<file path="config.mk">
export PLATFORM = ihp-sg13g2
export DESIGN_NAME = memoria_voltas
export DESIGN_NICKNAME = d
export VERILOG_FILES = /design/src/rtl/memoria_voltas_pkg.sv /design/src/rtl/memoria_banco.sv /design/src/rtl/memoria_voltas.sv
export SDC_FILE = /design/constraint.sdc
export NUM_CORES = 1
export LEC_CHECK = 0
export BUFFER_PORTS_ARGS = -buffer_cell sg13g2_buf_2
export CORE_UTILIZATION = 50
export CTS_CLUSTER_DIAMETER = 80
export CTS_CLUSTER_SIZE = 4
export DETAILED_ROUTE_END_ITERATION = 6
export PLACE_DENSITY = 0.81
export SLEW_MARGIN = 20
export SYNTH_ARGS = -nofsm -noshare
export SYNTH_HDL_FRONTEND = slang
export SYNTH_SLANG_ARGS = --single-unit
</file>
<file path="constraint.sdc">
create_clock -name clock -period 2.1 [get_ports clock]
set_input_delay 0.42 -clock clock [delete_from_list [all_inputs] [get_ports clock]]
set_output_delay 0.42 -clock clock [all_outputs]
set_load 0.02 [all_outputs]
</file>
<file path="src/rtl/memoria_voltas_pkg.sv">
// Shared stopwatch definitions for the lap store: default BCD time width,
// default lap depth and the BCD zero constant.
package memoria_voltas_pkg;

   localparam int unsigned TIME_WIDTH = 16;
   localparam int unsigned LAP_DEPTH  = 8;
   localparam logic [TIME_WIDTH-1:0] BCD_ZERO = TIME_WIDTH'(0);

endpackage

</file>
<file path="src/rtl/memoria_banco.sv">
// DEPTH x DATA_WIDTH register file.
// It writes on the clock edge and reads without a clock (asynchronous read).
module memoria_banco #(
   parameter int unsigned DATA_WIDTH = 16,
   parameter int unsigned DEPTH      = 8,
   localparam int unsigned ADDR_WIDTH = $clog2(DEPTH)
) (
   input  logic                  clock,
   input  logic                  write_enable,
   input  logic [ADDR_WIDTH-1:0] write_addr,
   input  logic [DATA_WIDTH-1:0] write_data,
   input  logic [ADDR_WIDTH-1:0] read_addr,
   output logic [DATA_WIDTH-1:0] read_data
);

   logic [DATA_WIDTH-1:0] mem [DEPTH];

   always_ff @(posedge clock) begin
      if (write_enable) mem[write_addr] <= write_data;
   end

   assign read_data = mem[read_addr];

endmodule

</file>
<file path="src/rtl/memoria_voltas.sv">
// Circular lap-time store.
// Holds the write pointer and the entry count, and lets the display read any lap by relative index.
module memoria_voltas
   import memoria_voltas_pkg::*;
#(
   parameter int unsigned DATA_WIDTH = TIME_WIDTH,
   parameter int unsigned DEPTH      = LAP_DEPTH,
   parameter bit          OVERWRITE  = 1'b1,
   localparam int unsigned ADDR_WIDTH = $clog2(DEPTH)
) (
   input  logic                  clock,
   input  logic                  reset,
   input  logic                  write_enable,
   input  logic [DATA_WIDTH-1:0] data_in,
   input  logic                  clear,
   input  logic [ADDR_WIDTH-1:0] read_index,
   input  logic                  read_order,
   output logic [DATA_WIDTH-1:0] data_out,
   output logic                  read_valid,
   output logic [ADDR_WIDTH:0]   count,
   output logic                  full,
   output logic                  dropped
);

   logic [ADDR_WIDTH-1:0] wr_ptr;
   logic [ADDR_WIDTH:0]   count_q;
   logic                  dropped_q;
   logic                  accept;
   logic                  wipe;
   logic [ADDR_WIDTH-1:0] phys;
   logic [DATA_WIDTH-1:0] bank_data;

   assign full   = (count_q == (ADDR_WIDTH+1)'(DEPTH));
   assign wipe   = reset | clear;
   assign accept = write_enable & ~wipe & (~full | OVERWRITE);

   // Reset and clear both only rewind the pointer and count.
   // Stale array contents stay hidden because read_valid masks them.
   always_ff @(posedge clock) begin
      if (wipe) begin
         wr_ptr    <= '0;
         count_q   <= '0;
         dropped_q <= 1'b0;
      end else begin
         dropped_q <= write_enable & full & ~OVERWRITE;
         if (accept) begin
            wr_ptr <= wr_ptr + ADDR_WIDTH'(1);
            if (!full) count_q <= count_q + (ADDR_WIDTH+1)'(1);
         end
      end
   end

   // When count == DEPTH, its truncated low bits are zero.
   // The oldest lap then sits at wr_ptr itself.
   always_comb begin
      phys = wr_ptr - ADDR_WIDTH'(1) - read_index;
      if (read_order) phys = wr_ptr - count_q[ADDR_WIDTH-1:0] + read_index;
   end

   memoria_banco #(
      .DATA_WIDTH (DATA_WIDTH),
      .DEPTH      (DEPTH)
   ) u_banco (
      .clock        (clock),
      .write_enable (accept),
      .write_addr   (wr_ptr),
      .write_data   (data_in),
      .read_addr    (phys),
      .read_data    (bank_data)
   );

   assign read_valid = ({1'b0, read_index} < count_q);
   assign data_out   = read_valid ? bank_data : DATA_WIDTH'(BCD_ZERO);
   assign count      = count_q;
   assign dropped    = dropped_q;

endmodule

</file>
# After elaboration in Yosys (flattened, before gate mapping)
# Memories as Yosys holds them, arrays and structs flattened.
# Index checks and enable logic that the tools add are counted.
# Widths: inputs -> output; s select.
[totals] ff_bits=7 latch_bits=0 ram_bits=128 romBits=0 input_bits=24 out_inout_bits=23 word_cells=20 mem_count=1
[mem_list] memory="u_banco.mem" depth=8 width=16 read_ports=1 rd_ports_with_merged_regs=0 write_ports=1 line="memoria_banco.sv:16" source="logic [DATA_WIDTH-1:0] mem [DEPTH];"
[op_classes] addsub=6 mul=0 n_div=0 magnitude_cmp=1 eq_ne=1 shifts=0 mux=4 bitwise=4 n_reduce_logical=1
[op_table] cell="$mux 16" count=1
[op_table] cell="$sub 3x3->3" count=2
[op_table] cell="$add 4x1->4 const B" count=1
[op_table] cell="$eq 4x4->1 const B" count=1
[op_table] cell="$lt 3x4->1" count=1
[op_table] cell="$add 3x1->3 const B" count=1
[op_table] cell="$add 3x3->3" count=1
[op_table] cell="$mux 3" count=1
[op_table] cell="$sub 3x1->3 const B" count=1
[op_table] cell="$mux 1" count=2
[op_table] cell="$not 1->1" count=2
[op_table] cell="$reduce_and 2->1" count=1
[op_table] cell="$and 1x1->1" count=1
[op_table] cell="$or 1x1->1" count=1

# Logic depth before layout (Yosys ltp)
# Gate-level depths: netlist (run 1).
[logic_depth] depth_word=5 mapped_depth=9 mapped_depth_nobuf=7

# Hierarchy
# A second synthesis (run 1) with hierarchy kept.
[hier_totals] hier_cells=461 hier_area_um2=12185.4
[by_module_without_submodules] mod="memoria_banco" n_inst=1 cells_each=361 area_each_um2=10888.2 seq_area_each_um2=6270.6
[by_module_without_submodules] mod="memoria_voltas" n_inst=1 cells_each=100 area_each_um2=1297.2 seq_area_each_um2=342.9

# Least setup slack after synthesis (run 1)
# OpenSTA, ideal clock, no wires.
[synth_timing] path_kind="input port to output port" from="input port read_index[0]" to="output port data_out[1]" t_arrival_ps=1791 required_time_ps=1680 slack_ps=-111 path_stages=9 path_buffers=2 cell_sequence="buf_1 nand2b_1 o21ai_1 and3_1 nor3_1 nor4_2 buf_8 mux2_1 o21ai_1"
[synth_between] elab_chain_cells=4 elab_cells_between_ends=6 cone_classes="add/sub (2); order compare (1); mux (2); memory (1)"
[synth_rtl] element="start, declared" line="memoria_voltas.sv:16" source="input logic [ADDR_WIDTH-1:0] read_index,"
[synth_rtl] element="$sub 3x3->3 or $add 3x3->3 (tied branches)" line="memoria_voltas.sv:56, memoria_voltas.sv:57"
[synth_rtl] element="$mux 3" line="memoria_voltas.sv:57" source="if (read_order) phys = wr_ptr - count_q[ADDR_WIDTH-1:0] + read_index;"
[synth_rtl] element="$mem_v2 8x16"
[synth_rtl] element="$mux 16 (*)" line="memoria_voltas.sv:73" source="assign data_out = read_valid ? bank_data : DATA_WIDTH'(BCD_ZERO);"
[synth_rtl] element="end, declared" line="memoria_voltas.sv:18" source="output logic [DATA_WIDTH-1:0] data_out,"
# Every way passes the cells marked *; elsewhere a longest branch is shown, timed or not.

# Worst setup path after layout (run 1)
[layout_timing] from="register wr_ptr[1]" to="output port data_out[7]"
[layout_between] elab_chain_cells=5 elab_cells_between_ends=7 cone_classes="add/sub (4); mux (2); memory (1)"
[layout_rtl] element="start, declared" line="memoria_voltas.sv:25" source="logic [ADDR_WIDTH-1:0] wr_ptr;"
[layout_rtl] element="start signal, assigned" line="memoria_voltas.sv:47" source="wr_ptr <= wr_ptr + ADDR_WIDTH'(1);"
[layout_rtl] element="$sub 3x1->3 or $sub 3x3->3 (tied branches)" line="memoria_voltas.sv:56, memoria_voltas.sv:57"
[layout_rtl] element="$sub 3x3->3 or $add 3x3->3 (tied branches)" line="memoria_voltas.sv:56, memoria_voltas.sv:57"
[layout_rtl] element="$mux 3 (*)" line="memoria_voltas.sv:57"
[layout_rtl] element="$mem_v2 8x16 (*)"
[layout_rtl] element="$mux 16 (*)" line="memoria_voltas.sv:73"
# Marked as above.

==> results_dict.tcl, run 1 <==
set metrics [dict create \
    antenna_found_initial 0 \
    cts_tree "built" \
    io_pins 47 \
    synthTopCellsByArea "dfrbpq_1 (53%), mux2_1 (28%), buf_1 (2.8%), o21ai_1 (2.8%), nand2_1 (2.4%)" \
    crit_type "flip-flop to output port" \
    power_leakage_nw 652 \
    synth-seq-cells 135 \
    grt_setup_unrepaired "true" \
    antennaDiodeCount 0 \
    peakVddDrop_uv 30100 \
    min_to "count[0]" \
    gp_congestion 0.539 \
    outcome "finished, violations left" \
    timing.final.crit_share_pct 114 \
    crit_cells 12 \
    fmax_mhz 417 \
    seq_area_frac_synth_pct 52.9 \
    cts_root_buffer "buf_8" \
    drive_gt1_share_pct 16.9 \
    grt_pass1_vias 5180 \
    yosys_warnings 1 \
    synth_area_per_cell_sq_um 21.1 \
    crit_chain "buf_8, nor2b_2, o21ai_1, xnor2_1, buf_2, nor3_2, nor4_2, buf_8, buf_16, mux2_1, o21ai_1, buf_2" \
    grt_remaining_overflow 0 \
    synth_area_leader_cell "dfrbpq_1" \
    finalPower_mw 7.55 \
    dieWidth_um 193 \
    start_kind "flip-flop" \
    drt_wl_total_um 23000 \
    r2r_end "u_banco.mem[3][4]" \
    dr_wl_metal3_um 10000 \
    syn_inst 594 \
    reg2reg_slack_ns 0.55 \
    maxSlewViolCount 0 \
    grtUsageTotal_pct 8.46 \
    fin_nets 875 \
    vias 4776 \
    yosysUniqueCellTypes 26 \
    drtIter0Drc 213 \
    wire_per_inst_um 26.8 \
    cp_top_family "buffers and inverters" \
    slew-limit-headroom_pct 87.3 \
    wl_metal4_um 501 \
    min_from "clear" \
    hold-worst-slack_ns 0.269 \
    r2r_start "wr_ptr[0]" \
    cts.hold.buffers_added 0 \
    clk_pin_slew_ns 0.03 \
    worst-path-buf-inv 5 \
    drtAntennaViolNets 0 \
    tap_cells 0 \
    hold_viol 0 \
    synth_top_cell_area_share_pct 52.9 \
    reg2reg_depth 6 \
    drc_errors 0 \
    critPathMaxFanout 8 \
    fin_ws_ns -0.300 \
    fp.coreArea_sq_um 24500 \
    die-area_sq_um 37300 \
    drv_fanout 1 \
    area_delta_synth_final_pct 27.7 \
    clk_latency_ns 0.36 \
    fin_util_pct 65.3 \
    numPortBuffers 45 \
    h-tree-depth 5 \
    syn_area_sq_um 12500 \
    detailed_place_hpwl_um 17200 \
    period_minus_slack_ns 2.40 \
    max_stage_delay_ns 0.21 \
    required_ns 1.68 \
    cp_slowest_cell "dfrbpq_2" \
    ctsLongestPathBuffers 3 \
    violations "max-fanout violations, negative setup slack" \
    endpoint_kind "output port" \
    worst_clock_skew_ns 0.00572 \
    grt_pass1_wl_um 35900 \
    numCtsBuffers 49 \
    grt_max_degree 17 \
    cts.sinks 135 \
    hold_path.class "primary input to flip-flop" \
    initial_core_util_pct 51.1 \
    via_per_inst 5.58 \
    min_path_cells 3 \
    setup_viol 16 \
    tightestPinTransition_ns 0.318 \
    powerDensity_nw_per_um2 472 \
    drt_first_pass_iters 5 \
    cap_violations 0 \
    worstPathArrival_ns 1.98 \
    fp.dieH_um 193 \
    rows 41 \
    wl_metal2_um 12400 \
]
==> layer usage <==
metal,GRT usage (%),vias up,part of all wire (%)
Metal1,-,2535,-
Metal2,21.0,2140,54
Metal3,13.6,98,44
Metal4,0,3,2.2
Metal5,0,-,0.13
==> power breakdown <==
| group | switching, mW | internal, mW | total (mW) |
|---|---|---|---|
| clock network | 0.943 | 2.26 | 3.21 |
| registers | 0.0531 | 3.68 | 3.73 |
| logic | 0.264 | 0.345 | 0.608 |
==> stage by stage <==
stage	std cells	setup TNS [ns]	area [sq um]	worst slack (ns)
finish	856	-4.42	16000	-0.300
global route	856	-6.64	16000	-0.437
CTS	851	-4.14	15800	-0.298
detailed placement	784	-2.21	14100	-0.187
global placement	784	-1.53	14100	-0.151
floorplan	728	-1.48	13500	-0.105
==> what timing repair did <==
action / 4_1_cts / 5_1_grt
endpoints found under the setup margin: 16 / 16
pin swaps: 10 / 11
gates resized for setup: 15 / 15
setup buffers: 11 / 5
==> sequential cells by signal, summed over array words and instances (netlist names) <==
register,count
u_banco.mem,128
count,4
wr_ptr,3
==> how the worst max path moves through the flow <==
stage / to / slack, ns / from
floorplan: data_out[1] / -0.11 / read_index[1]
global placement: data_out[0] / -0.15 / read_index[0]
detailed placement: data_out[4] / -0.19 / read_index[2]
CTS: data_out[15] / -0.30 / wr_ptr[1]
global route: data_out[7] / -0.44 / wr_ptr[1]
finish: data_out[7] / -0.30 / wr_ptr[1]
==> kinds of logic (layout without fill, tap and decap cells) <==
kind of cell	after synthesis	count (layout)	share of synthesized area, %
other	2	136	0.116
multiplexers	192	192	27.8
buffers and inverters	67	195	4.52
AND/OR/NAND/NOR	121	121	8.34
AO/OA/AOI/OAI	62	62	4.58
XOR/XNOR	15	15	1.74
flip-flops	135	135	52.9
==> layout make-up <==
cell class | instances | area, sq um
timing repair buffer | 130 | 1440
inverter | 9 | 50.8
sequential | 135 | 6620
fill | 1146 | 8490
clock buffer | 49 | 1500
multi-input combinational | 390 | 5350
tie | 136 | 987
clock inverter | 7 | 38.1
==> cell usage after synthesis <==
master    count
nand3_1      10
xnor2_1      11
a21oi_1      20
a21o_1        3
inv_1         9
buf_16        1
tielo         1
buf_8         3
nand2_1      41
nor4_2        2
o21ai_1      39
buf_1        49
nor2_1       11
mux2_1      192
and3_1        2
and4_1        1
nor4_1        1
nand2b_1     20
tiehi         1
and2_1       17
xor2_1        4
nor3_1        5
buf_2         5
dfrbpq_1    135
nor2b_1       5
or2_1         6
==> worst register-to-register path, delay by kind of cell (launching register included) <==
kind / cells / stage delay (ns)
simple gates: 3 / 0.59
mux: 1 / 0.23
buf+inv: 2 / 0.42
flops: 1 / 0.21
==> layout by cell type (no fill, tap or decap), types with 10 or more instances in the layout <==
| cell type | Yosys | final |
|---|---|---|
| mux2_1 | 192 | 192 |
| and2_1 | 17 | 17 |
| xnor2_1 | 11 | 11 |
| buf_2 | 5 | 56 |
| buf_8 | 3 | 51 |
| nand2_1 | 41 | 39 |
| nor2_1 | 11 | 10 |
| nand2b_1 | 20 | 20 |
| dfrbpq_1 | 135 | 131 |
| tiehi | 1 | 135 |
| a21oi_1 | 20 | 19 |
| o21ai_1 | 39 | 39 |
| buf_1 | 49 | 47 |
| inv_1 | 9 | 15 |
| buf_16 | 1 | 17 |
| nand3_1 | 10 | 10 |
Note: power is estimated with default switching activity, not from simulation.
==> run 2, diff against run 1 <==
Settings changed: PLACE_DENSITY 0.81 to 0.78.
Clock period 2.1 ns to 3 ns, I/O delays scaled along.
==> results_dict.tcl, run 2 (same netlist as run 1, synthesis figures left out) <==
set metrics [dict create \
    fmax_mhz 349 \
    cp_top_family "buffers and inverters" \
    cp-endpoint "data_out[4]" \
    slew-limit-headroom_pct 77.8 \
    drv_fanout 1 \
    tns_ns 0 \
    ctsLongestPathBuffers 3 \
    cts_tree "built" \
    detailed_place_hpwl_um 16200 \
    final_common_cell "mux2_1" \
    outcome "finished, violations left" \
    worst_clock_skew_ns 0.00622 \
    reg2reg_depth 6 \
    worstPathArrival_ns 2.27 \
    hold_path.class "flip-flop to flip-flop" \
    cts.hold.buffers_added 0 \
    die-area_sq_um 37300 \
    crit_type "primary input to output port" \
    start_kind "primary input" \
    clk_pin_slew_ns 0.02 \
    r2r_start "wr_ptr[0]" \
    drt_first_pass_iters 6 \
    r2r_end "u_banco.mem[3][8]" \
    wire_per_inst_um 26.7 \
    dieWidth_um 193 \
    setup_viol 0 \
    dr_wl_metal3_um 9930 \
    gp_congestion 0.538 \
    crit_cells 11 \
    numCtsBuffers 49 \
    cap_violations 0 \
    top_register "u_banco.mem" \
    peakVddDrop_uv 4060 \
    placed_area_sq_um 13800 \
    grt_remaining_overflow 0 \
    grt_max_degree 17 \
    grtUsageTotal_pct 8.11 \
    reg2reg_slack_ns 1.11 \
    hold_viol 0 \
    multi_input_area_sq_um 5320 \
    clk_latency_ns 0.37 \
    fin_nets 841 \
    worst-path-buf-inv 4 \
    maxSlewViolCount 0 \
    endpoint_kind "output port" \
    seqCellArea_sq_um 6610 \
    cts_root_buffer "buf_8" \
    drt_wl_total_um 22000 \
    drc_errors 0 \
    h-tree-depth 5 \
    numPortBuffers 45 \
    fp.dieH_um 193 \
    powerDensity_nw_per_um2 340 \
    fp.coreArea_sq_um 24500 \
    critPathLaunch "read_index[1]" \
    drive_gt1_share_pct 13.3 \
    wl_metal4_um 480 \
    rows 41 \
    cp_slowest_cell "xor2_1" \
    antenna_found_initial 0 \
    area_delta_synth_final_pct 22.5 \
    timing.final.crit_share_pct 95.6 \
    required_ns 2.40 \
    drtIter0Drc 195 \
    tightestPinTransition_ns 0.558 \
    crit_chain "buf_2, xor2_1, xor2_1, o21ai_1, and3_1, nor4_2, buf_8, buf_1, mux2_1, o21ai_1, buf_2" \
    tap_cells 0 \
    power_leakage_nw 680 \
    critPathMaxFanout 6 \
    vias 4675 \
    max_stage_delay_ns 0.23 \
    grt_pass1_wl_um 34400 \
    drtAntennaViolNets 0 \
    cts_setup_buffers 0 \
    initial_core_util_pct 51.1 \
    grt_setup_unrepaired "false" \
    fin_area_sq_um 15300 \
    final_cell_mix "mux2_1 (192), dfrbpq_1 (135), tiehi (135)" \
    cts.sinks 135 \
    largest_reg_flops 128 \
    violations "max-fanout violations" \
    period_minus_slack_ns 2.87 \
    via_per_inst 5.69 \
    io_pins 47 \
    antennaDiodeCount 0 \
    num-fill-cells 1189 \
    wl_metal2_um 11600 \
    grt_pass1_vias 5085 \
    min_from "u_banco.mem[4][12]" \
    min_path_cells 1 \
]
-- run 2: what timing repair did --
action | 4_1_cts | 5_1_grt
resized for setup | 0 | 3
setup endpoints to repair | 0 | 7
endpoints found under the hold margin | 0 | 0
-- run 2: layout make-up --
cell class | count | area share (%)
multi-input combinational | 390 | 34.7
tie | 136 | 6.44
timing repair buffer | 96 | 5.31
clock inverter | 7 | 0.249
clock buffer | 49 | 9.81
sequential | 135 | 43.1
inverter | 9 | 0.320
-- run 2: worst min path at each step --
stage                              end  slack (ns)
finish              u_banco.mem[4][12]        0.31
global route         u_banco.mem[6][5]        0.32
CTS                  u_banco.mem[6][5]        0.32
detailed placement  u_banco.mem[2][14]        0.31
global placement     u_banco.mem[2][8]        0.31
floorplan           u_banco.mem[2][10]        0.30
-- run 2: metal layers --
metal / track usage, % / vias up / share of wire [%]
Metal1: - / 2466 / -
Metal2: 19.5 / 2130 / 53
Metal3: 13.5 / 77 / 45
Metal4: 0.0476 / 2 / 2.2
Metal5: 0 / - / 0.027
-- run 2: power by group --
part / internal (mW) / switching, mW
registers: 2.57 / 0.0366
clock network: 1.59 / 0.658
logic: 0.187 / 0.170
-- run 2: per-stage QoR --
| stage | util (%) | instances | total power [mW] | worst slack [ns] | hold WS [ns] |
|---|---|---|---|---|---|
| 2_1_floorplan | - | 728 | 2.90 | 0.429 | 0.297 |
| 3_3_place_gp | 56.3 | 766 | 2.97 | 0.214 | 0.307 |
| 3_5_place_dp | 56.3 | 766 | 2.98 | 0.167 | 0.309 |
| 4_1_cts | 62.6 | 822 | 5.22 | 0.150 | 0.316 |
| 5_1_grt | 62.6 | 822 | 5.36 | 0.00539 | 0.320 |
| 6_report | 62.6 | 822 | 5.21 | 0.132 | 0.314 |
==> run 3, diff against run 2 <==
Settings changed: PLACE_DENSITY 0.78 to not set, PLACE_DENSITY_LB_ADDON set to 0.25.
==> results_dict.tcl, run 3 (same netlist as run 1, synthesis figures left out) <==
set metrics [dict create \
    outcome "finished, violations left" \
    violations "max-fanout violations" \
    worst-path-buf-inv 4 \
    grt_setup_unrepaired "false" \
    worstPathArrival_ns 2.21 \
    endpoint_kind "output port" \
    via_per_inst 5.69 \
    powerDensity_nw_per_um2 340 \
    area_delta_synth_final_pct 22.7 \
    start_kind "primary input" \
    crit_chain "buf_2, xor2_1, xor2_1, o21ai_1, and3_1, nor4_2, buf_8, buf_1, mux2_1, o21ai_1, buf_2" \
    dieWidth_um 193 \
    ctsLongestPathBuffers 3 \
    antennaDiodeCount 0 \
    h-tree-depth 5 \
    final_cell_mix "mux2_1 (192), dfrbpq_1 (135), tiehi (135)" \
    finalNonFillerCells 824 \
    tap_cells 0 \
    drive_gt1_share_pct 13.3 \
    hold_viol 0 \
    cp_top_family "buffers and inverters" \
    peakVddDrop_uv 3450 \
    largest_reg_flops 128 \
    tns_ns 0 \
    fp.coreArea_sq_um 24500 \
    critPathMaxFanout 8 \
    slew-limit-headroom_pct 75.5 \
    cts_tree "built" \
    cp_slowest_cell "buf_1" \
    fp.dieH_um 193 \
    grt_remaining_overflow 0 \
    crit_type "primary input to output port" \
    maxSlewViolCount 0 \
    numPortBuffers 45 \
    drtAntennaViolNets 0 \
    wl_metal2_um 12000 \
    grt_pass1_vias 5144 \
    top_register "u_banco.mem" \
    cts_root_buffer "buf_8" \
    numCtsBuffers 49 \
    wl_metal4_um 459 \
    cap_violations 0 \
    vias 4690 \
    cts.sinks 135 \
    initial_core_util_pct 51.1 \
    final_common_cell "mux2_1" \
    num-fill-cells 1191 \
    drc_errors 0 \
    placed_cells 766 \
    period_minus_slack_ns 2.81 \
    finalPower_mw 5.22 \
    tightestPinTransition_ns 0.614 \
    worst_clock_skew_ns 0.00451 \
    clk_pin_slew_ns 0.02 \
    max_stage_delay_ns 0.21 \
    grt_pass1_wl_um 35300 \
    dr_wl_metal3_um 9870 \
    hold_path.class "flip-flop to flip-flop" \
    setup_viol 0 \
    antenna_found_initial 0 \
    fmax_mhz 356 \
    die-area_sq_um 37300 \
    wire_per_inst_um 27.1 \
    power_leakage_nw 677 \
    grtUsageTotal_pct 8.34 \
    gp_congestion 0.530 \
    drt_first_pass_iters 4 \
    grt_max_degree 17 \
    clk_latency_ns 0.37 \
    rows 41 \
    fin_nets 843 \
    io_pins 47 \
    drt_wl_total_um 22300 \
    drtIter0Drc 245 \
    detailed_place_hpwl_um 16400 \
    timing.final.crit_share_pct 93.8 \
    drv_fanout 1 \
    required_ns 2.40 \
]
[run 3: changes by cell type in the layout (fill, tap and decap cells not counted)]
| cell | delta |
|---|---|
| nand2_1 | +1 |
| nand2_2 | -1 |
| buf_8 | +1 |
| buf_2 | +1 |
[run 3: per-layer routing]
metal / vias up / global-route usage, % / share of wire, %
Metal5: - / 0 / 0
Metal4: 0 / 0 / 2.1
Metal3: 79 / 13.3 / 44
Metal2: 2150 / 20.7 / 54
Metal1: 2461 / - / -
[run 3: cell type report]
class / instances / area, sq um / area share, %
tie: 136 / 987 / 6.43
timing repair buffer: 98 / 847 / 5.52
clock inverter: 7 / 38.1 / 0.248
inverter: 9 / 49.0 / 0.319
multi-input combinational: 390 / 5320 / 34.6
sequential: 135 / 6610 / 43.1
clock buffer: 49 / 1500 / 9.79
[run 3: final timing paths]
path / end / startpoint / cells after the start / slack [ns]
max: data_out[14] / read_index[1] / 11 / 0.19
min: u_banco.mem[0][15] / u_banco.mem[0][15] / 1 / 0.32
max reg2reg: u_banco.mem[3][0] / wr_ptr[0] / 5 / 1.34
min reg2reg: u_banco.mem[0][15] / u_banco.mem[0][15] / 1 / 0.32
[run 3: power breakdown]
group          total [mW]  internal, mW  switching [mW]
Combinational       0.364         0.187           0.176
Sequential           2.61          2.57          0.0371
Clock                2.25          1.59           0.659
Total                5.22          4.35           0.872
[run 3: stage by stage]
stage          instance area (sq um)  hold slack, ns  util, %  worst slack (ns)
5_1_grt                        15400           0.322     62.7            0.0134
2_1_floorplan                  13500           0.297        -             0.429
3_5_place_dp                   13800           0.308     56.4             0.103
6_report                       15400           0.316     62.7             0.187
3_3_place_gp                   13800           0.307     56.4             0.209
4_1_cts                        15300           0.317     62.7            0.0855
[run 3: repair_timing]
item | 4_1_cts | 5_1_grt
setup endpoints to repair | 0 | 11
gates resized for setup | 0 | 0
setup buffers | 0 | 2
hold buffers | 0 | 0
[run 3: worst reg2reg max path: cells and delay by family, from the launching register on]
family / cells / stage delay (ns)
buffers and inverters: 1 / 0.29
muxes: 1 / 0.19
and+or+nand+nor: 3 / 0.82
DFF: 1 / 0.23
